<file path="src/rtl/seq_pkg.sv">
// Shared encodings for the Y86-64 SEQ stage controller: stage codes, status codes,
// instruction codes and the per-icode class bundle.
package seq_pkg;
   localparam int unsigned STATE_W = 3;
   localparam int unsigned ICODE_W = 4;
   localparam int unsigned STAT_W  = 3;

   localparam logic [STATE_W-1:0] S_IDLE      = 3'd0;
   localparam logic [STATE_W-1:0] S_FETCH     = 3'd1;
   localparam logic [STATE_W-1:0] S_DECODE    = 3'd2;
   localparam logic [STATE_W-1:0] S_EXECUTE   = 3'd3;
   localparam logic [STATE_W-1:0] S_MEMORY    = 3'd4;
   localparam logic [STATE_W-1:0] S_WRITEBACK = 3'd5;
   localparam logic [STATE_W-1:0] S_PCUPDATE  = 3'd6;
   localparam logic [STATE_W-1:0] S_STOPPED   = 3'd7;

   localparam logic [STAT_W-1:0] STAT_AOK = 3'd1;
   localparam logic [STAT_W-1:0] STAT_HLT = 3'd2;
   localparam logic [STAT_W-1:0] STAT_ADR = 3'd3;
   localparam logic [STAT_W-1:0] STAT_INS = 3'd4;

   localparam logic [ICODE_W-1:0] IHALT   = 4'h0;
   localparam logic [ICODE_W-1:0] INOP    = 4'h1;
   localparam logic [ICODE_W-1:0] IRRMOVQ = 4'h2;
   localparam logic [ICODE_W-1:0] IIRMOVQ = 4'h3;
   localparam logic [ICODE_W-1:0] IRMMOVQ = 4'h4;
   localparam logic [ICODE_W-1:0] IMRMOVQ = 4'h5;
   localparam logic [ICODE_W-1:0] IOPQ    = 4'h6;
   localparam logic [ICODE_W-1:0] IJXX    = 4'h7;
   localparam logic [ICODE_W-1:0] ICALL   = 4'h8;
   localparam logic [ICODE_W-1:0] IRET    = 4'h9;
   localparam logic [ICODE_W-1:0] IPUSHQ  = 4'hA;
   localparam logic [ICODE_W-1:0] IPOPQ   = 4'hB;

   typedef struct packed {
      logic is_mem;
      logic is_mem_write;
      logic writes_reg;
      logic sets_cc;
   } icode_class_t;
endpackage

</file>
<file path="src/rtl/seq_icode_class.sv">
// Combinational icode classifier: which instructions touch data memory, write it,
// write the register file, or update the condition codes.
module seq_icode_class
   import seq_pkg::*;
(
   input  logic [ICODE_W-1:0] icode,
   output icode_class_t       cls_c
);

   always_comb begin
      cls_c = '0;
      case (icode)
         IHALT, INOP, IJXX: cls_c = '0;
         IRRMOVQ, IIRMOVQ: cls_c.writes_reg = 1'b1;
         IRMMOVQ: begin
            cls_c.is_mem       = 1'b1;
            cls_c.is_mem_write = 1'b1;
         end
         IMRMOVQ: begin
            cls_c.is_mem     = 1'b1;
            cls_c.writes_reg = 1'b1;
         end
         IOPQ: begin
            cls_c.writes_reg = 1'b1;
            cls_c.sets_cc    = 1'b1;
         end
         // Stack ops write memory and update %rsp.
         ICALL, IPUSHQ: begin
            cls_c.is_mem       = 1'b1;
            cls_c.is_mem_write = 1'b1;
            cls_c.writes_reg   = 1'b1;
         end
         IRET, IPOPQ: begin
            cls_c.is_mem     = 1'b1;
            cls_c.writes_reg = 1'b1;
         end
         default: cls_c = '0;
      endcase
   end

endmodule

</file>
<file path="src/rtl/seq_stage_controller.sv">
// Multi-cycle stage sequencer for the Y86-64 SEQ datapath: stage FSM, write strobes,
// memory handshakes, status/stop handling and saturating cycle/retire counters.
module seq_stage_controller
   import seq_pkg::*;
#(
   parameter int unsigned CNT_W       = 32,
   parameter int unsigned MEM_TIMEOUT = 15
) (
   input  logic               clk,
   input  logic               rst_n,
   input  logic               start,
   input  logic               single_step,
   input  logic [ICODE_W-1:0] icode,
   input  logic               instr_valid,
   input  logic               imem_error,
   input  logic               imem_ready,
   input  logic               dmem_error,
   input  logic               dmem_ready,
   output logic               imem_req,
   output logic               dmem_req,
   output logic               cc_we,
   output logic               reg_we,
   output logic               dmem_we,
   output logic               pc_we,
   output logic [STAT_W-1:0]  stat,
   output logic               busy,
   output logic [STATE_W-1:0] stage,
   output logic [CNT_W-1:0]   cycle_count,
   output logic [CNT_W-1:0]   instr_count
);

   localparam int unsigned WAIT_W = $clog2(MEM_TIMEOUT + 1);

   logic [STATE_W-1:0] state_q, state_d;
   logic [STAT_W-1:0]  stat_d;
   logic [WAIT_W-1:0]  wait_q, wait_d;
   logic               wait_expired_c;
   icode_class_t       cls_c;

   seq_icode_class u_icode_class (
      .icode (icode),
      .cls_c (cls_c)
   );

   assign stage          = state_q;
   assign wait_expired_c = (wait_q == WAIT_W'(MEM_TIMEOUT - 1));

   // The write must land in the ready cycle and be vetoed by that cycle's error,
   // so it is qualified combinationally from the registered stage.
   assign dmem_we = rst_n && (state_q == S_MEMORY) && cls_c.is_mem_write &&
                    dmem_ready && !dmem_error;

   // Next-state, status and memory-wait counter.
   always_comb begin
      state_d = state_q;
      stat_d  = stat;
      wait_d  = wait_q;
      case (state_q)
         S_IDLE: if (start) state_d = S_FETCH;
         S_FETCH: begin
            if (imem_ready) begin
               if (imem_error) begin
                  stat_d  = STAT_ADR;
                  state_d = S_STOPPED;
               end else if (!instr_valid) begin
                  stat_d  = STAT_INS;
                  state_d = S_STOPPED;
               end else if (icode == IHALT) begin
                  stat_d  = STAT_HLT;
                  state_d = S_STOPPED;
               end else begin
                  state_d = S_DECODE;
               end
            end else if (wait_expired_c) begin
               stat_d  = STAT_ADR;
               state_d = S_STOPPED;
            end else begin
               wait_d = wait_q + WAIT_W'(1);
            end
         end
         S_DECODE:  state_d = S_EXECUTE;
         S_EXECUTE: state_d = S_MEMORY;
         S_MEMORY: begin
            if (!cls_c.is_mem) begin
               state_d = S_WRITEBACK;
            end else if (dmem_ready) begin
               if (dmem_error) begin
                  stat_d  = STAT_ADR;
                  state_d = S_STOPPED;
               end else begin
                  state_d = S_WRITEBACK;
               end
            end else if (wait_expired_c) begin
               stat_d  = STAT_ADR;
               state_d = S_STOPPED;
            end else begin
               wait_d = wait_q + WAIT_W'(1);
            end
         end
         S_WRITEBACK: state_d = S_PCUPDATE;
         S_PCUPDATE:  state_d = (single_step || !start) ? S_IDLE : S_FETCH;
         S_STOPPED:   state_d = S_STOPPED;
         default:     state_d = S_IDLE;
      endcase
      if (state_d != state_q) wait_d = '0;
   end

   // State, registered strobes decoded from the next stage, and counters.
   always_ff @(posedge clk) begin
      if (!rst_n) begin
         state_q     <= S_IDLE;
         stat        <= STAT_AOK;
         wait_q      <= '0;
         imem_req    <= 1'b0;
         dmem_req    <= 1'b0;
         cc_we       <= 1'b0;
         reg_we      <= 1'b0;
         pc_we       <= 1'b0;
         busy        <= 1'b0;
         cycle_count <= '0;
         instr_count <= '0;
      end else begin
         state_q  <= state_d;
         stat     <= stat_d;
         wait_q   <= wait_d;
         imem_req <= (state_d == S_FETCH);
         dmem_req <= (state_d == S_MEMORY) && cls_c.is_mem;
         cc_we    <= (state_d == S_EXECUTE) && cls_c.sets_cc;
         reg_we   <= (state_d == S_WRITEBACK) && cls_c.writes_reg;
         pc_we    <= (state_d == S_PCUPDATE);
         busy     <= (state_d != S_IDLE) && (state_d != S_STOPPED);
         if ((state_q != S_IDLE) && (state_q != S_STOPPED) && (cycle_count != {CNT_W{1'b1}}))
            cycle_count <= cycle_count + CNT_W'(1);
         if ((state_d == S_PCUPDATE) && (instr_count != {CNT_W{1'b1}}))
            instr_count <= instr_count + CNT_W'(1);
      end
   end

endmodule

</file>
<file path="config.mk">
export PLATFORM = asap7
export DESIGN_NAME = seq_stage_controller
export DESIGN_NICKNAME = d
export VERILOG_FILES = /design/src/rtl/seq_pkg.sv /design/src/rtl/seq_icode_class.sv /design/src/rtl/seq_stage_controller.sv
export SDC_FILE = /design/constraint.sdc
export NUM_CORES = 1
export LEC_CHECK = 0
export BUFFER_PORTS_ARGS = -buffer_cell BUFx2_ASAP7_75t_R
export CORE_MARGIN = 2
export CORE_UTILIZATION = 57
export CORNER = WC
export DETAILED_ROUTE_END_ITERATION = 16
export PLACE_DENSITY_LB_ADDON = 0.2
export SYNTH_ARGS = -nofsm -noshare
export SYNTH_HDL_FRONTEND = slang
export SYNTH_SLANG_ARGS = --single-unit
</file>
<file path="constraint.sdc">
# times in ps, capacitances in fF
create_clock -name clk -period 690 [get_ports clk]
set_input_delay 69 -clock clk [delete_from_list [all_inputs] [get_ports clk]]
set_output_delay 69 -clock clk [all_outputs]
set_load 0.5 [all_outputs]
</file>
==> results of run 1 <==
-- cell type report --
type                    count  area share
multi-input cells         319       0.471
flip-flops and latches     80       0.319
repair buffers             94      0.0938
inverters                  96      0.0575
well taps                  76      0.0303
clock buffers              14      0.0257
clock inverters             2     0.00200
-- power by group --
group / switching, mW / total, mW / leakage, nW / internal, mW
Sequential: 0.00514 / 0.120 / 203 / 0.115
Combinational: 0.0267 / 0.0507 / 774 / 0.0232
Clock: 0.0376 / 0.0777 / 36.1 / 0.0401
Total: 0.0694 / 0.249 / 1010 / 0.178
-- worst min-delay path by stage --
stage / startpoint / end / slack, ps / depth (start not counted)
2_1_floorplan: cycle_count[19] / cycle_count[19] / 80 / 1
3_3_place_gp: cycle_count[19] / cycle_count[19] / 84 / 1
3_5_place_dp: cycle_count[19] / cycle_count[19] / 85 / 1
4_1_cts: instr_valid / stat[2] / 2 / 3
5_1_grt: icode[2] / cc_we / 20 / 3
6_report: icode[2] / cc_we / 28 / 3
-- kinds of logic (layout without fill, tap and decap cells) --
group / after synthesis / after routing / share of synthesized area
buf+inv: 126 / 206 / 0.103
flops: 80 / 80 / 0.362
compound gates: 85 / 85 / 0.160
xor+xnor: 26 / 26 / 0.0649
simple gates: 208 / 208 / 0.309
-- flip-flops by register name, indices dropped and copies added (netlist names) --
signal       flops
imem_req         1
pc_we            1
instr_count     32
stage            3
wait_q           4
stat             3
reg_we           1
cc_we            1
busy             1
cycle_count     32
dmem_req         1
-- cells in the final DEF (no fill, tap or decap), types with 19 or more instances in the layout --
master and count:
OR3x1_ASAP7_75t_R 25, OA211x2_ASAP7_75t_R 19, AND2x2_ASAP7_75t_R 34, OAI21x1_ASAP7_75t_R 22, AND3x1_ASAP7_75t_R 35, DFFHQNx1_ASAP7_75t_R 80
OR4x1_ASAP7_75t_R 26, XNOR2x2_ASAP7_75t_R 24, BUFx2_ASAP7_75t_R 103, INVx1_ASAP7_75t_R 96
-- worst register-to-register path, stage delays in order (launching register included) --
cell	delay [ps]
DFFHQNx1_ASAP7_75t_R	125
OR4x2_ASAP7_75t_R	99
OR5x1_ASAP7_75t_R	110
OR3x2_ASAP7_75t_R	80
OR4x1_ASAP7_75t_R	68
XNOR2x2_ASAP7_75t_R	48
AND2x4_ASAP7_75t_R	26
-- routing by layer --
| layer | wire length (um) | share of wire | GRT usage | up-vias |
|---|---|---|---|---|
| M5 | 50 | 0.038 | 0.0247 | 0 |
| M3 | 624 | 0.48 | 0.148 | 253 |
| M6 | 0 | 0 | 0 | 0 |
| M4 | 138 | 0.11 | 0.0337 | 55 |
| M2 | 494 | 0.38 | 0.155 | 2476 |
| M1 | - | - | - | 1906 |
| M7 | 0 | 0 | 0 | - |
-- through the flow --
stage	hold WS, ps	util
floorplan	79.9	-
global placement	83.5	0.656
detailed placement	84.6	0.656
CTS	2.44	0.676
global route	20.1	0.676
finish	27.9	0.676
==> impl_summary.md, run 1 <==
Placed design
The total placed instance area is 70.8 sq um. Once placement completed, the tool counted placed cells totaling 662. The placer congestion estimate is 0.548. The worst setup slack after placement is 130 ps. The number of port buffers is 89.

After legalization and detailed placement, the total HPWL measured 1040 um.

Routing
The final routed DRC violation total is 0. The first TritonRoute pass finished after 4 iterations. Once detail routing completed, the nets flagged for antenna violations numbered 0. The total wire length after detailed routing is 1310 um. Dividing the detail-routed wire length by the instance count gives 1.92 um.

The DRC violation total after the first TritonRoute iteration is 99. The per-cell via count in the routed design is 6.89. Summing over every cut layer, the via total after detailed routing is 4690.

Floorplan
The die is 14.6 um tall. The starting density of the core is 0.596. For this design the top-level I/O count stands at 90. Measured along the x axis, the die boundary spans 14.6 um. The initialized floorplan defines 38 standard-cell rows. The die covers 214 sq um. The floorplan core area is 108 sq um.

CTS
The clock insertion delay at the later pin of the skew report is 100 ps. In this run the deepest clock path goes through 2 buffers. Clock-pin slew was measured on the worst setup and hold paths at 63 ps.

The number of buffers created by CTS is 9. The CTS tree is built. The number of clock sinks seen by CTS is 80.

For this design, the CTS-stage hold fixing added 2 buffers. CTS built an H-tree with a depth of 3. The buffer count from post-CTS setup fixing is 0. The clock root buffer master is BUFx2_ASAP7_75t_R.

The number of gates resized after CTS was 0.

Global route
The global-route wire length before repair is 2110 um. The largest net degree at the start of global routing is 36. The via count of the first global-routing pass is 4456. The total congestion overflow after global routing is 0. In the global route stage, overall resource usage came out at 0.0740.

Finish
The register area is 23.3 sq um. Of the cells placed in the final design, the portion with a size suffix greater than 1 is 0.377. The layout-stage area growth over the synthesis result is 13.4%. The finished cells cover 73.1 sq um. The number of nets in the layout is 613. The area taken by multi-input logic gates is 34.5 sq um. The finished layout holds 681 standard cells, fillers aside. Counting the fill cells in the layout gives 613. The number of antenna diodes in the final layout is 0.

Worst setup path
For the worst setup path, the data required time is 769 ps. The category of cells accounting for the largest share of critical-path delay is simple AND/OR/NAND/NOR gates. In this run the critical register-to-register path is captured at cycle_count[29].

Among all stages on the critical path, the largest delay is contributed by DFFHQNx1_ASAP7_75t_R. The number of cells on the worst reg-to-reg path is 6. Counting buffers and inverters, the worst setup path is 6 cells deep. Traced cell by cell, the critical path runs through OR4x2, OR5x1, OR3x2, OR4x1, XNOR2x2, AND2x4. The arrival time at the worst endpoint is 656 ps. The launch point of the critical path is cycle_count[6]. The biggest fanout along the worst timing path is 8. The capturing element of the worst setup path is cycle_count[29]. The critical path is of the reg -> reg type.

The setup slack on the worst flop-to-flop path is 113 ps. The worst register-to-register path begins at cycle_count[6]. The number of buffers and inverters on the critical path is 0. The worst setup path is captured at a register. The worst setup path is launched from a register.

For this run, the slowest stage of the critical path takes 125 ps.

Synthesis
In the post-synthesis netlist, the biggest area contributors are DFFHQNx1_ASAP7_75t_R (36%), INVx1_ASAP7_75t_R (6.5%), XNOR2x2_ASAP7_75t_R (6.0%). Counting distinct cell types in the post-synthesis netlist gives 35. The number of instances in the synthesized netlist is 525. In the synthesized netlist, the cells that appear most often are INVx1_ASAP7_75t_R (96), DFFHQNx1_ASAP7_75t_R (80), AND3x1_ASAP7_75t_R (35). The most common flop cell mapped by yosys is DFFHQNx1_ASAP7_75t_R.

The net count after synthesis is 538. A synthesized cell averages 0.123 sq um. The post-synthesis cell type with the largest combined area is DFFHQNx1_ASAP7_75t_R.

The fraction of synthesized cell area taken by the top area cell type is 0.362. In the post-synthesis netlist, the cell with the most instances is INVx1_ASAP7_75t_R. The synthesized netlist occupies a cell area of 64.4 sq um. The sequential area share after synthesis is 0.362. The number of warnings issued by yosys is 1.

The number of synthesized register bits is 80. After synthesis, the share of flip-flops with an asynchronous set or reset is 0.

Run
Max-cap violations in this run came to 0.

Timing
The number of pins exceeding their max-slew limit in the final report came to 0. Setup repair after global routing left no endpoint under its margin. The achievable frequency is 1730 MHz.

On the final layout, the worst clock skew is 10.2 ps. Setup slack closes at 113 ps. Dividing the final minimum period by the clock period gives 0.836.

The worst slew margin relative to its limit is 0.324. After routing, the total negative slack on setup checks comes to 0 ps. At the pin with the least slew margin, the transition time is 216 ps. The count of final hold-check violations was 0.

The final period demand of the worst path is 577 ps. The number of failing setup endpoints in the final timing report is 0.

Min path
The path class of the tightest hold or removal check is in -> reg.

Run status
The run finished with clean final reports.

Power
The power density relative to cell area is 3400 nW/um^2. VDD sags by at most 1.78 mV. The leakage power is 1010 nW. The completed layout was analyzed and its total power is 249 uW.
No activity file was read; power rests on OpenSTA's default activity.
==> inputs of run 2 (changes only) <==
==> constraint.sdc (replaced) <==
# times in ps, capacitances in fF
create_clock -name clk -period 560 [get_ports clk]
set_input_delay 56 -clock clk [delete_from_list [all_inputs] [get_ports clk]]
set_output_delay 56 -clock clk [all_outputs]
set_load 0.5 [all_outputs]
==> run 2 against run 1 <==
Against the previous run:
- global-route usage is 0.057 points higher
- maximum frequency is 6.7% higher
- critical path depth stayed put
- clock-buffer cell count is 2 higher
- critical path type unchanged
- highest routed layer unchanged
==> impl_summary.md, run 2 (synthesis gave the netlist of run 1 again) <==
CTS
The number of clock sinks seen by CTS is 80 (unchanged). The clock insertion delay at the later pin of the skew report is 98 ps (was 100 ps). The number of buffers on the longest clock path is 2 (unchanged). The number of cells upsized or downsized after cts is 0 (unchanged). The count of hold buffers inserted by post-cts repair was 3 (was 2). The CTS H-tree depth is 3 (unchanged). The number of buffers created by CTS is 9 (unchanged). The clock root buffer master is BUFx2_ASAP7_75t_R (unchanged). The CTS tree was built (unchanged). The clock-pin slew on the worst setup and hold paths is 58 ps (was 63 ps). The buffer count from post-CTS setup fixing is 0 (unchanged).

Worst setup path
The critical path capture point type was a register (unchanged). The standard cell with the maximum stage delay on the critical path is OR5x1_ASAP7_75t_R (was DFFHQNx1_ASAP7_75t_R). The capturing element of the worst setup path is cycle_count[29] (unchanged). The category of cells accounting for the largest share of critical-path delay is simple AND/OR/NAND/NOR gates (unchanged). The cell count along the critical path is 6 (unchanged). The kind of start point of the critical path is a register (unchanged). The biggest fanout along the worst timing path is 6 (was 8). The most numerous cell on the critical path is OR5x1_ASAP7_75t_R. The setup slack on the worst flop-to-flop path is 19 ps (was 113 ps). The launch point of the critical path is cycle_count[14] (was cycle_count[6]). The launch point of the worst reg-to-reg path is cycle_count[14] (was cycle_count[6]). The class of the most critical setup path is reg -> reg (unchanged). The total buffers and inverters traversed by the critical path is 0 (unchanged).

The arrival time at the worst endpoint was 618 ps (was 656 ps). Worst path cell trace: OR5x1, OR5x1, OR3x2, OR4x1, XNOR2x2, AND2x4 (was OR4x2, OR5x1, OR3x2, OR4x1, XNOR2x2, AND2x4). The capture point of the worst reg-to-reg path is cycle_count[29] (unchanged). The data required time of the critical path was 637 ps (was 769 ps).

The maximum cell stage delay along the critical path is 107 ps (was 125 ps). The count of cells along the worst register-to-register path was 6 (unchanged).

Floorplan
The starting density of the core is 0.596 (unchanged). The die extent in y is 14.6 um (unchanged). The floorplan core area is 108 sq um (unchanged). The floorplan die width came to 14.6 um (unchanged). The row count is 38 (unchanged).

The die area is 214 sq um (unchanged). The number of primary I/O pins came to 90 (unchanged).

Global route
The global-route wire length before repair is 2140 um (was 2110 um). The via count of the first global-routing pass is 4492 (was 4456). The total congestion overflow after global routing was 0 (unchanged). The largest net degree at the start of global routing is 42 (was 36). The global router's overall resource usage is 0.0746 (was 0.0740).

Routing
The DRC violation total after the first TritonRoute iteration is 99 (unchanged). The final routed DRC violation total is 0 (unchanged). The iteration count of the initial detailed-routing pass is 4 (unchanged).

The routed length per placed instance was 1.89 um (was 1.92 um). The total wire length after detailed routing is 1310 um (about the same). The remaining antenna violation count after routing is 0 (unchanged). The total vias in the final route is 4750 (was 4690). The per-cell via count in the routed design is 6.82 (was 6.89).

Finish
The register area came to 23.3 sq um (unchanged). The layout cell share with drive strength beyond 1 came to 0.392 (was 0.377). The number of fillers in the final layout is 634 (was 613).

Leading registers by flop count: cycle_count: 32 flops, instr_count: 32 flops, wait_q: 4 flops (unchanged). The number of nets in the layout is 628 (was 613). The commonest non-fill, non-tap cell in the layout is BUFx2_ASAP7_75t_R (unchanged).

The layout-stage area growth over the synthesis result was 14.6% (was 13.4%). Leading cell types in the layout, fill and taps excluded: BUFx2_ASAP7_75t_R (118), INVx1_ASAP7_75t_R (96), DFFHQNx1_ASAP7_75t_R (80) (was BUFx2_ASAP7_75t_R (103), INVx1_ASAP7_75t_R (96), DFFHQNx1_ASAP7_75t_R (80)). The number of inserted diodes is 0 (unchanged). The area taken by multi-input logic gates is 34.5 sq um (unchanged).

Run
The reported max-cap violation count is 0 (unchanged).

Timing
The count of final hold-check violations is 0 (unchanged). The final worst-path cycle share is 0.965 (was 0.836). The achievable frequency is 1850 MHz (was 1730 MHz). The setup total negative slack is 0 ps (unchanged). The final setup skew came to 9.47 ps (was 10.2 ps). The number of pins exceeding their max-slew limit in the final report is 0 (unchanged). The pin slew with the least headroom to its limit is 148 ps (was 216 ps).

The final period demand of the worst path is 541 ps (was 577 ps). The number of failing setup endpoints in the final timing report is 0 (unchanged). Unrepaired setup endpoints after global routing: false (unchanged).

The worst slew margin relative to its limit was 0.537 (was 0.324).

Min path
The classification of the worst-slack hold path was in -> reg (unchanged).

Power
The power density relative to cell area is 3990 nW/um^2 (was 3400 nW/um^2). The overall power is 295 uW (was 249 uW). The worst IR drop on VDD came to 2.00 mV (was 1.78 mV).

The leakage power was 1030 nW (was 1010 nW).

Placed design
The HPWL reported at the end of detailed placement is 1060 um (was 1040 um). The placer congestion estimate is 0.545 (was 0.548). The number of port buffers is 89 (unchanged).

Run status
Result of the run: finished clean (unchanged).
## run 2: per-stage QoR
| stage | cell area [sq um] | worst slack [ps] | instances | hold WS (ps) | utilization |
|---|---|---|---|---|---|
| after floorplan | 64.4 | 30.7 | 525 | 67.1 | - |
| after global placement | 71.9 | 37.0 | 677 | 82.8 | 0.666 |
| after detailed placement | 71.9 | 29.5 | 677 | 85.0 | 0.666 |
| after CTS | 73.8 | 21.7 | 696 | 14.7 | 0.684 |
| after global routing | 73.8 | 7.38 | 696 | 12.5 | 0.684 |
| final | 73.8 | 19.4 | 696 | 19.5 | 0.684 |
## run 2: power breakdown
part / switching [mW] / total, mW / internal [mW]
combinational: 0.0360 / 0.0669 / 0.0301
sequential: 0.00319 / 0.145 / 0.141
clock: 0.0437 / 0.0828 / 0.0391
total: 0.0829 / 0.295 / 0.211
## run 2: worst min-delay path by stage
stage                         start         endpoint  slack, ps  cells after the start
CTS                        icode[2]            cc_we         15                      3
floorplan                  icode[1]            cc_we         67                      1
finish                     icode[2]            cc_we         19                      3
detailed placement  cycle_count[19]  cycle_count[19]         85                      1
global placement    cycle_count[19]  cycle_count[19]         83                      1
global route               icode[2]            cc_we         13                      3
## run 2: area by class of cell
class | instances | area share
Multi-Input combinational cell | 319 | 0.467
Inverter | 96 | 0.0569
Sequential cell | 80 | 0.316
Tap cell | 76 | 0.0300
Clock buffer | 16 | 0.0229
Timing Repair Buffer | 109 | 0.108
## run 2: worst min-delay path, cell delays in order
cell and delay, ps:
BUFx2_ASAP7_75t_R 28, AND5x1_ASAP7_75t_R 35, BUFx2_ASAP7_75t_R 27
## run 2: metal layers
layer  GRT usage  up-vias  share of wire  wire length, um
M7             0        -              0                0
M6             0        0              0                0
M5        0.0177        0          0.034               44
M4        0.0372       51           0.11              145
M3         0.150      243           0.48              627
M2         0.159     2519           0.38              495
M1             -     1937              -                -
